## src/rtl/arm_pkg.sv

```systemverilog
// rtl/arm_pkg.sv - shared types for the ARM pipeline control block
package arm_pkg;

  // Widest register index the shadow entries can hold; REG_ADDR_W must not exceed it.
  localparam int REG_IDX_W = 8;

  typedef struct packed {
    logic                 valid;
    logic [REG_IDX_W-1:0] dest;
    logic                 wb_en;
    logic                 mem_r_en;
    logic                 mem_w_en;
    logic                 branch;
    logic [REG_IDX_W-1:0] src1;
    logic [REG_IDX_W-1:0] src2;
    logic                 two_src;
  } shadow_t;

  typedef enum logic [1:0] {
    FWD_RF  = 2'd0,
    FWD_MEM = 2'd1,
    FWD_WB  = 2'd2
  } fwd_sel_t;

  typedef enum logic {
    M_IDLE = 1'b0,
    M_WAIT = 1'b1
  } mem_state_t;

  // A source reads a register that an in-flight entry is going to write.
  function automatic logic src_match(input shadow_t e, input logic [REG_IDX_W-1:0] src,
                                     input logic used);
    return used & e.valid & e.wb_en & (e.dest == src);
  endfunction

endpackage

```

## src/rtl/arm_fwd_unit.sv

```systemverilog
// rtl/arm_fwd_unit.sv - EXE operand forwarding compare (used with ARM_FORWARDING_EN)
module arm_fwd_unit
  import arm_pkg::*;
(
  input  shadow_t  exe_i,
  input  shadow_t  mem_i,
  input  shadow_t  wb_i,
  output fwd_sel_t sel_a,
  output fwd_sel_t sel_b
);

  // Only the routing-relevant fields are read; the rest are carried for symmetry.
  logic unused_fields;
  assign unused_fields = ^{exe_i, mem_i, wb_i};

  // MEM result wins over WB; a MEM load never matches here because ID stalls on load-use.
  function automatic fwd_sel_t pick(input shadow_t m, input shadow_t w,
                                    input logic [REG_IDX_W-1:0] src, input logic used);
    if (src_match(m, src, used) && !m.mem_r_en) begin
      return FWD_MEM;
    end
    if (src_match(w, src, used)) begin
      return FWD_WB;
    end
    return FWD_RF;
  endfunction

  // Select operand sources for the instruction currently in EXE.
  always_comb begin
    sel_a = pick(mem_i, wb_i, exe_i.src1, exe_i.valid);
    sel_b = pick(mem_i, wb_i, exe_i.src2, exe_i.valid & exe_i.two_src);
  end

endmodule

```

## src/rtl/arm_pipe_ctrl.sv

```systemverilog
// rtl/arm_pipe_ctrl.sv - stall/flush/forward control for the 5-stage core (ARM_FORWARDING_EN)
module arm_pipe_ctrl
  import arm_pkg::*;
#(
  parameter int REG_ADDR_W  = 4,
  parameter int MEM_TIMEOUT = 64
) (
  input  logic                  clk,
  input  logic                  rst,
  input  logic [REG_ADDR_W-1:0] id_src1,
  input  logic [REG_ADDR_W-1:0] id_src2,
  input  logic                  id_two_src,
  input  logic [REG_ADDR_W-1:0] id_dest,
  input  logic                  id_wb_en,
  input  logic                  id_mem_r_en,
  input  logic                  id_mem_w_en,
  input  logic                  id_branch,
  input  logic                  mem_ready,
  output logic                  freeze_front,
  output logic                  bubble_id,
  output logic                  flush,
  output logic                  branch_taken,
  output logic                  stall_all,
  output logic [1:0]            fwd_sel_a,
  output logic [1:0]            fwd_sel_b,
  output logic                  mem_timeout
);

  // Counter holds 0..MEM_TIMEOUT; the wait ends on the cycle the next count would reach the limit.
  localparam int               CNT_W      = $clog2(MEM_TIMEOUT + 2);
  localparam bit               TIMEOUT_EN = (MEM_TIMEOUT != 0);
  localparam logic [CNT_W-1:0] CNT_LAST   = (MEM_TIMEOUT == 0) ? '0 : CNT_W'(MEM_TIMEOUT - 1);

  shadow_t          id_entry;
  shadow_t          exe_q, exe_d, mem_q, mem_d, wb_q, wb_d;
  mem_state_t       state_q, state_d;
  logic [CNT_W-1:0] cnt_q, cnt_d;
  logic             timeout_q, timeout_d;
  logic             hazard, mem_op, timeout_hit, stall, take_branch, bubble;

  logic unused_fields;
  assign unused_fields = ^{exe_q, mem_q, wb_q};

  // Pack the ID decode into shadow-entry form; ID always carries a real (possibly NOP) slot.
  always_comb begin
    id_entry          = '0;
    id_entry.valid    = 1'b1;
    id_entry.dest     = REG_IDX_W'(id_dest);
    id_entry.wb_en    = id_wb_en;
    id_entry.mem_r_en = id_mem_r_en;
    id_entry.mem_w_en = id_mem_w_en;
    id_entry.branch   = id_branch;
    id_entry.src1     = REG_IDX_W'(id_src1);
    id_entry.src2     = REG_IDX_W'(id_src2);
    id_entry.two_src  = id_two_src;
  end

  assign mem_op      = mem_q.valid & (mem_q.mem_r_en | mem_q.mem_w_en);
  assign timeout_hit = TIMEOUT_EN & (state_q == M_WAIT) & ~mem_ready & (cnt_q == CNT_LAST);
  assign stall       = mem_op & ~mem_ready & ~timeout_hit;
  assign take_branch = exe_q.valid & exe_q.branch & ~stall;
  assign bubble      = hazard & ~take_branch & ~stall;

  // RAW detection for the ID instruction against in-flight writers.
  always_comb begin
    hazard = 1'b0;
`ifdef ARM_FORWARDING_EN
    hazard = (src_match(exe_q, id_entry.src1, 1'b1) |
              src_match(exe_q, id_entry.src2, id_two_src)) & exe_q.mem_r_en;
`else
    hazard = src_match(exe_q, id_entry.src1, 1'b1) |
             src_match(exe_q, id_entry.src2, id_two_src) |
             src_match(mem_q, id_entry.src1, 1'b1) |
             src_match(mem_q, id_entry.src2, id_two_src);
`endif
  end

  // Shadow pipeline advances with the real one; bubbles and flushes enter EXE as empty slots.
  always_comb begin
    exe_d = exe_q;
    mem_d = mem_q;
    wb_d  = wb_q;
    if (!stall) begin
      wb_d  = mem_q;
      mem_d = exe_q;
      exe_d = (bubble | take_branch) ? '0 : id_entry;
    end
  end

  // Memory-wait FSM: track how long MEM has been waiting and give up after the timeout.
  always_comb begin
    state_d   = state_q;
    cnt_d     = cnt_q;
    timeout_d = timeout_q;
    case (state_q)
      M_IDLE: begin
        if (mem_op && !mem_ready) begin
          state_d = M_WAIT;
          cnt_d   = '0;
        end
      end
      M_WAIT: begin
        cnt_d = cnt_q + 1'b1;
        if (mem_ready || !mem_op) begin
          state_d = M_IDLE;
        end else if (timeout_hit) begin
          state_d   = M_IDLE;
          timeout_d = 1'b1;
        end
      end
      default: state_d = M_IDLE;
    endcase
  end

  // State registers with synchronous reset.
  always_ff @(posedge clk) begin
    if (rst) begin
      exe_q     <= '0;
      mem_q     <= '0;
      wb_q      <= '0;
      state_q   <= M_IDLE;
      cnt_q     <= '0;
      timeout_q <= 1'b0;
    end else begin
      exe_q     <= exe_d;
      mem_q     <= mem_d;
      wb_q      <= wb_d;
      state_q   <= state_d;
      cnt_q     <= cnt_d;
      timeout_q <= timeout_d;
    end
  end

  assign freeze_front = bubble;
  assign bubble_id    = bubble;
  assign flush        = take_branch;
  assign branch_taken = take_branch;
  assign stall_all    = stall;
  assign mem_timeout  = timeout_q;

`ifdef ARM_FORWARDING_EN
  fwd_sel_t sel_a, sel_b;

  arm_fwd_unit u_fwd (
    .exe_i (exe_q),
    .mem_i (mem_q),
    .wb_i  (wb_q),
    .sel_a (sel_a),
    .sel_b (sel_b)
  );

  assign fwd_sel_a = sel_a;
  assign fwd_sel_b = sel_b;
`else
  assign fwd_sel_a = FWD_RF;
  assign fwd_sel_b = FWD_RF;
`endif

endmodule
```

## config.mk

```make
export PLATFORM = ihp-sg13g2
export DESIGN_NAME = arm_pipe_ctrl
export DESIGN_NICKNAME = d
export VERILOG_FILES = /design/src/rtl/arm_pkg.sv /design/src/rtl/arm_fwd_unit.sv /design/src/rtl/arm_pipe_ctrl.sv
export SDC_FILE = /design/constraint.sdc
export NUM_CORES = 1
export LEC_CHECK = 0
export ABC_AREA = 1
export BUFFER_PORTS_ARGS = -buffer_cell sg13g2_buf_2
export CELL_PAD_IN_SITES_DETAIL_PLACEMENT = 1
export CELL_PAD_IN_SITES_GLOBAL_PLACEMENT = 2
export CORE_AREA = 22 22 117 120
export DETAILED_ROUTE_END_ITERATION = 12
export DIE_AREA = 0 0 139 142
export HOLD_SLACK_MARGIN = 0.15
export PLACE_DENSITY = 0.81
export SLEW_MARGIN = 0
export SYNTH_ARGS = -nofsm -noshare
export SYNTH_HDL_FRONTEND = slang
export SYNTH_SLANG_ARGS = --single-unit
```

## constraint.sdc

```tcl
create_clock -name clk -period 3.39 [get_ports clk]
set_input_delay 0.678 -clock clk [delete_from_list [all_inputs] [get_ports clk]]
set_output_delay 0.678 -clock clk [all_outputs]
set_load 0.05 [all_outputs]
```

==> results.yml, run 1 <==
sta:
  min_period_over_period_pct: 62.80
  hold_violations: 0
  setup-violations-final: 0
  fin_crit_ps: 2129
  slew_violations: 0
  fmax_mhz: 469.7
  fin_tns_setup_ps: 0
  slew_headroom_pct: 90.99
  fin_ws_ps: 1261
  rsz0062_at_grt: "no"
  tightest_slew_ps: 225.9
  skew_ps: 4.330
  drv_fanout: 0
die:
  die_x_um: 139
  num_tap_cells: 0
  initial_core_util_pct: 29.14
  rows: 25
  coreArea_um2: 8936
  ios: 30
  die_area_um2: 19740
  die-height_um: 142
detailed_routing:
  wl_metal3_um: 2015
  wl_metal2_um: 2699
  route.antenna.remaining_nets: 0
  drt_pre_antenna_iters: 4
  vias: 1134
  drc: 0
  post_drt_via_cell_ratio: 4.888
  routed_wl_um: 4739
  drt_iter0_drc: 45
  routedWlPerCell_um: 20.43
  dr_wl_metal4_um: 24
clocking:
  clkSinkCount: 26
  root_buffer: "buf_4"
  path_clk_slew_ps: 50
  cts_setup_buffers: 0
  hold_buffers: 0
  clk_path_buf_depth: 2
  h-tree-depth: 2
  cts-buffers-inserted: 5
  insertion_delay_ps: 200
  cts_tree: "built"
  post_cts_resized: 0
worst_hold_path:
  hp-class: "reg -> reg"
synth:
  synthFlopType: "dfrbpq_1"
  syn_area_um2: 2604
  syn-instance-count: 177
  syn_avg_cell_area_um2: 14.71
  yosys.area.top_type: "dfrbpq_1"
  yosysSeqAreaShare_pct: 48.92
  yosys_warnings: 1
  yosysUniqueCellTypes: 26
  synth_top_area_share_pct: 48.92
  synth_area_leaders: "dfrbpq_1, nand2_1, xor2_1"
  yosys_register_bits: 26
setup_path:
  endpoint_kind: "output port"
  startpoint_type: "input pin"
  critical_path_class: "in -> out"
  critPathRequiredTime_ps: 2710
  worstPathArrival_ps: 1450
  cp_max_fo: 7
placed_design:
  hpwl_um: 3907
  place.gp.congestion: 0.5035
  pre_cts_slack_ps: 1256
  io_buffers: 25
global_routing:
  grt_pass1_vias: 1278
  grt_max_degree: 9
  grt_pass1_wl_um: 7574
  antenna_found_initial: 0
  grt.total_usage_pct: 3.479
  overflow: 0
layout:
  ff_latch_area_um2: 1274
  fill_cells: 679
  drive_above_1_share_pct: 17.24
  antenna_cells: 0
  multi_input_area_um2: 1116
  fin_nets: 252
  synthToLayoutAreaGrowth_pct: 17.56
pwr:
  power_density_nw_per_um2: 200.3
  leakagePower_nw: 351.8
  ir_worst_vdd_mv: 2.257
  totalPowerFinal_mw: 0.6132
job:
  maxCapViolations: 0
status:
  status: "complete, no violations"
-- state kept, by name, summed over array words and instances, names as in the netlist --
register	count
mem_q	8
mem_timeout	1
cnt_q	7
state_q	1
exe_q	9
-- synth_stat cells, types with 2 or more instances --
master,instances
nor2_1,12
nand3_1,9
o21ai_1,13
nor2_2,2
a221oi_1,2
buf_1,8
nor2b_1,3
dfrbpq_1,26
inv_1,15
nand2_1,41
buf_2,2
nor3_1,2
a21oi_1,12
nand2_2,5
xnor2_1,3
xor2_1,12
-- worst paths after layout --
check                               endpoint  startpoint  depth (start not counted)  slack, ps
worst max-delay path            freeze_front   mem_ready                          7       1260
worst min-delay path               mem_q[18]   exe_q[18]                          2        290
worst max register to register     exe_q[20]    cnt_q[0]                         13       2000
worst min register to register     mem_q[18]   exe_q[18]                          2        290
-- cell usage in the layout (no fill, tap or decap), drive strengths merged --
cell	Yosys	final
nand2	46	46
buf	11	36
dfrbpq	26	26
tiehi	1	26
inv	17	19
nor2	14	14
o21ai	13	13
xor2	12	12
a21oi	12	12
nand3	9	9
tielo	1	4
nor2b	4	4
xnor2	3	3
nor3	2	2
a221oi	2	2
nand2b	1	1
and2	1	1
a21o	1	1
a22oi	1	1
-- cells by family (layout without fill, tap and decap cells) --
kind of cell	after synthesis	count (layout)	share of synthesized area, %
AND/OR/NAND/NOR	77	77	23.76
other	2	30	0.5575
AO/OA/AOI/OAI	29	29	10.73
flip-flops	26	26	48.92
XOR/XNOR	15	15	8.362
buffers and inverters	28	55	7.666
-- routing by layer --
metal / vias to the layer above / global-route usage [%] / share of wire [%]
Metal5: - / 0 / 0
Metal4: 0 / 0 / 0.51
Metal3: 7 / 5.396 / 43
Metal1: 654 / - / -
Metal2: 473 / 9.007 / 57
-- metrics by stage --
stage	cell area, um^2	hold WS [ps]	instances	util, %
3_3_place_gp	2977	282.6	225	33.32
5_1_grt	3061	318.1	232	34.25
2_1_floorplan	2807	266.1	205	-
3_5_place_dp	2977	282.9	225	33.32
6_report	3061	290.8	232	34.25
4_1_cts	3061	297.0	232	34.25
-- power by group --
group          internal, mW  switching (mW)
clock network        0.0564          0.0679
logic                0.0216          0.0323
registers             0.428         0.00679
total                 0.506           0.107
-- critical path, stage by stage --
cell and delay [ps]:
buf_2 60, nor3_1 200, nand2_2 190, inv_4 60
nor2b_2 50, and2_1 80, buf_2 130
-- final cells by class --
type	count	share of cell area, %
sequential	26	41.61
multi-input combinational	121	36.46
timing repair buffer	31	8.832
tie	30	7.113
inverter	17	3.260
clock buffer	5	2.371
clock inverter	2	0.3557
Power figures use the tool's default switching activity.
==> run 2, diff against run 1 <==
Settings changed: PLACE_DENSITY 0.81 to 0.84.
Clock period 3.39 ns to 1.79 ns, I/O delays scaled along.
==> results.yml, run 2 (same netlist as run 1, synthesis figures left out) <==
status:
  status: "complete, no violations"
layout:
  layout_common_cells: "nand2_1, tiehi, dfrbpq_1"
  fill_cells: 682
  regMostFlops: "exe_q"
  layout_commonest_cell: "nand2_1"
  ff_latch_area_um2: 1277
  fin_nets: 260
  antenna_cells: 0
  multi_input_area_um2: 1118
  drive_above_1_share_pct: 17.92
  reg_top3: "exe_q: 9 flops, mem_q: 8 flops, cnt_q: 7 flops"
  largest_reg_flops: 9
  synthToLayoutAreaGrowth_pct: 20.77
global_routing:
  grt_pass1_wl_um: 7308
  grt.total_usage_pct: 3.386
  grt_pass1_vias: 1260
  overflow: 0
  antenna_found_initial: 0
  grt_max_degree: 9
setup_path:
  worstPathArrival_ps: 1310
  cp_max_fo: 5
  critical_path_class: "reg -> out"
  endpoint_kind: "output port"
  critPathRequiredTime_ps: 1430
  startpoint_type: "register"
detailed_routing:
  vias: 1183
  drt_pre_antenna_iters: 4
  post_drt_via_cell_ratio: 4.929
  wl_metal2_um: 2627
  route.antenna.remaining_nets: 0
  drc: 0
  routedWlPerCell_um: 19.88
  drt_iter0_drc: 36
  dr.max_layer_used: "Metal4"
  wl_metal3_um: 2113
  routed_wl_um: 4771
  dr_wl_metal4_um: 30
die:
  die-height_um: 142
  initial_core_util_pct: 29.14
  die_x_um: 139
  rows: 25
  ios: 30
  num_tap_cells: 0
  die_area_um2: 19740
  coreArea_um2: 8936
clocking:
  root_buffer: "buf_4"
  clk_path_buf_depth: 2
  clkSinkCount: 26
  insertion_delay_ps: 190
  h-tree-depth: 2
  path_clk_slew_ps: 50
  cts_tree: "built"
  cts-buffers-inserted: 5
sta:
  fmax_mhz: 598.0
  drv_fanout: 0
  fin_crit_ps: 1672
  fin_tns_setup_ps: 0
  slew_violations: 0
  hold_violations: 0
  timing.hold.ws_ps: 296.7
  setup-violations-final: 0
  tightest_slew_ps: 224.4
  skew_ps: 3.264
  slew_headroom_pct: 91.05
  min_period_over_period_pct: 93.41
job:
  maxCapViolations: 0
pwr:
  ir_worst_vdd_mv: 4.718
  power_density_nw_per_um2: 368.3
  leakagePower_nw: 347.7
placed_design:
  io_buffers: 25
  place.gp.congestion: 0.4993
  hpwl_um: 3871
worst_hold_path:
  hp-class: "reg -> reg"
## run 2: cell types whose count changed in the layout (fill, tap and decap cells not counted), sizes merged
cell and delta:
buf +8
## run 2: layout make-up
class	count	share of cell area [%]
multi-input combinational	121	35.55
timing repair buffer	39	11.08
inverter	17	3.174
tie	30	6.924
clock buffer	5	2.308
clock inverter	2	0.3462
sequential	26	40.62
## run 2: per-stage QoR
stage	total power [mW]	util (%)	std cells	setup WS, ps	instance area (um^2)
after floorplan	0.9046	-	205	25.54	2807
after global placement	0.9355	33.32	225	300.3	2977
after detailed placement	0.9367	33.32	225	239.7	2977
after CTS	1.164	34.25	232	10.61	3061
after global routing	1.203	35.19	240	-4.065	3144
final	1.158	35.19	240	117.9	3144
## run 2: final timing paths
| kind | from | endpoint | slack (ps) | depth (start not counted) |
|---|---|---|---|---|
| worst max-delay path | cnt_q[0] | bubble_id | 120 | 12 |
| worst min-delay path | mem_timeout | mem_timeout | 300 | 2 |
| worst min register to register | mem_timeout | mem_timeout | 300 | 2 |
| worst max register to register | cnt_q[0] | exe_q[18] | 460 | 14 |
## run 2: power by group
part           total (mW)  internal [mW]  switching [mW]
Combinational       0.104         0.0428          0.0615
Sequential          0.824          0.811          0.0133
Clock               0.229          0.107           0.122
## run 2: layer usage
layer | global-route usage, % | up-vias
Metal3 | 5.432 | 7
Metal4 | 0 | 0
Metal5 | 0 | -
Metal1 | - | 674
Metal2 | 8.521 | 502
## run 2: critical path, cell delays in order (launching register included)
cell	delay, ps
dfrbpq_2	220
nand2_2	70
nor2_2	70
nand2_2	70
nor2_2	70
nand2_2	60
inv_2	40
nand2_2	60
nand2_2	70
inv_4	50
nor2b_2	70
and2_2	140
buf_4	130
## run 2: timing repair
item | CTS | global route
setup buffers | 0 | 8
hold buffers | 0 | 0
hold endpoints to repair | 0 | 0
resized for setup | 0 | 6
setup endpoints to repair | 0 | 4
==> run 3, diff against run 2 <==
--- a/config.mk
+++ b/config.mk
@@ -10,7 +10,8 @@
 export CELL_PAD_IN_SITES_DETAIL_PLACEMENT = 1
 export CELL_PAD_IN_SITES_GLOBAL_PLACEMENT = 2
-export CORE_AREA = 22 22 117 120
+export CORE_AREA = 22 22 122 115
+export CTS_CLUSTER_DIAMETER = 100
 export DETAILED_ROUTE_END_ITERATION = 12
-export DIE_AREA = 0 0 139 142
+export DIE_AREA = 0 0 144 137
 export HOLD_SLACK_MARGIN = 0.15
 export PLACE_DENSITY = 0.84
==> constraint.sdc (replaced) <==
create_clock -name clk -period 1.79 [get_ports clk]
set_input_delay 0.179 -clock clk [delete_from_list [all_inputs] [get_ports clk]]
set_output_delay 0.179 -clock clk [all_outputs]
set_load 0.05 [all_outputs]
==> results.yml, run 3 (same netlist as run 1, synthesis figures left out) <==
status:
  status: "complete, no violations"
pwr:
  leakagePower_nw: 360.5
  p_clk_share_pct: 20.1
  ir_worst_vdd_mv: 1.939
  switching_share_pct: 17.47
  power.internal_mw: 0.9627
  p_seq_share_pct: 70.6
  power_density_nw_per_um2: 373.3
  combPwrFrac_pct: 9.3
  switchingPower_mw: 0.2039
die:
  num_tap_cells: 0
  die_area_um2: 19730
  die-height_um: 137
  rows: 24
  coreArea_um2: 9057
  die_x_um: 144
  initial_core_util_pct: 28.75
  ios: 30
placed_design:
  pre_cts_slack_ps: 412.2
  place.gp.congestion: 0.4952
  dp_cells: 225
  io_buffers: 25
  hpwl_um: 4031
layout:
  largest_reg_flops: 9
  layout_commonest_cell: "nand2_1"
  synthToLayoutAreaGrowth_pct: 20.07
  fill_cells: 680
  reg_top3: "exe_q: 9 flops, mem_q: 8 flops, cnt_q: 7 flops"
  drive_above_1_share_pct: 16.95
  antenna_cells: 0
  finalNonFillerCells: 236
  regMostFlops: "exe_q"
  multi_input_area_um2: 1116
  ff_latch_area_um2: 1274
  layout_common_cells: "nand2_1, dfrbpq_1, tiehi"
  fin_nets: 256
  final_util_pct: 34.52
detailed_routing:
  wl_metal2_um: 2715
  drc: 0
  routed_wl_um: 4859
  vias: 1166
  wl_metal3_um: 2144
  routedWlPerCell_um: 20.59
  drt_iter0_drc: 23
  route.antenna.remaining_nets: 0
  post_drt_via_cell_ratio: 4.941
  drt_pre_antenna_iters: 4
  dr_wl_metal4_um: 0
clocking:
  cts_tree: "built"
  cts_setup_buffers: 0
  path_clk_slew_ps: 50
  clkSinkCount: 26
  root_buffer: "buf_4"
  cts-buffers-inserted: 5
  insertion_delay_ps: 200
  clk_path_buf_depth: 2
  h-tree-depth: 2
sta:
  setup-violations-final: 0
  fin_tns_setup_ps: 0
  min_period_over_period_pct: 86.97
  hold_violations: 0
  fin_crit_ps: 1557
  fin_ws_ps: 233.3
  slew_headroom_pct: 90.78
  rsz0062_at_grt: "no"
  timing.hold.ws_ps: 156.3
  drv_fanout: 0
  fmax_mhz: 642.4
  skew_ps: 2.925
  slew_violations: 0
  tightest_slew_ps: 231.1
setup_path:
  critical_path_class: "reg -> out"
  critPathRequiredTime_ps: 1610
  worstPathArrival_ps: 1380
  startpoint_type: "register"
  cp_max_fo: 7
  endpoint_kind: "output port"
global_routing:
  grt.total_usage_pct: 3.509
  antenna_found_initial: 0
  grt_max_degree: 9
  grt_pass1_wl_um: 7833
  grt_pass1_vias: 1328
  overflow: 0
job:
  maxCapViolations: 0
worst_hold_path:
  hp-class: "in -> reg"
run 3: metrics by stage:
stage / area (um^2) / total power, mW
6_report: 3126 / 1.167
4_1_cts: 3126 / 1.177
2_1_floorplan: 2807 / 0.9046
3_3_place_gp: 2977 / 0.9365
3_5_place_dp: 2977 / 0.9388
5_1_grt: 3126 / 1.210
run 3: power by group through the flow:
| stage | registers, mW | clock network [mW] | logic, mW |
|---|---|---|---|
| finish | 0.824 | 0.235 | 0.108 |
| global route | 0.825 | 0.262 | 0.122 |
| CTS | 0.824 | 0.244 | 0.109 |
| detailed placement | 0.835 | 0 | 0.103 |
| global placement | 0.835 | 0 | 0.102 |
| floorplan | 0.831 | 0 | 0.0741 |
run 3: per-layer routing:
| layer | part of all wire [%] | vias to the layer above | global-route usage (%) |
|---|---|---|---|
| Metal3 | 44 | 0 | 5.623 |
| Metal2 | 56 | 504 | 8.800 |
| Metal4 | 0 | 0 | 0 |
| Metal5 | 0 | - | 0 |
| Metal1 | - | 662 | - |
run 3: cell type report:
type / instances / share of cell area [%]
clock buffer: 5 / 2.322
multi-input combinational: 121 / 35.69
sequential: 26 / 40.74
timing repair buffer: 35 / 10.74
tie: 30 / 6.965
clock inverter: 2 / 0.3482
inverter: 17 / 3.192
run 3: worst max-delay path, cell delays in order (launching register included):
cell	delay [ps]
dfrbpq_1	230
nand2_2	80
nor2_2	80
nand2_2	90
nor2_2	80
nand2_2	60
inv_2	40
nand2_2	50
nand2_2	90
inv_4	50
nor2b_2	70
and2_1	110
buf_2	150
run 3: what timing repair did:
action | 4_1_cts | 5_1_grt
resized for setup | 0 | 0
hold endpoints to repair | 4 | 0
hold buffers | 4 | 0
run 3: worst paths after layout:
kind         startpoint   endpoint  slack [ps]  cells after the start
min reg2reg   exe_q[18]  mem_q[18]         300                      2
max reg2reg    cnt_q[0]  exe_q[22]         410                     13
max            cnt_q[0]  bubble_id         230                     12
min          id_dest[0]  exe_q[21]         160                      3
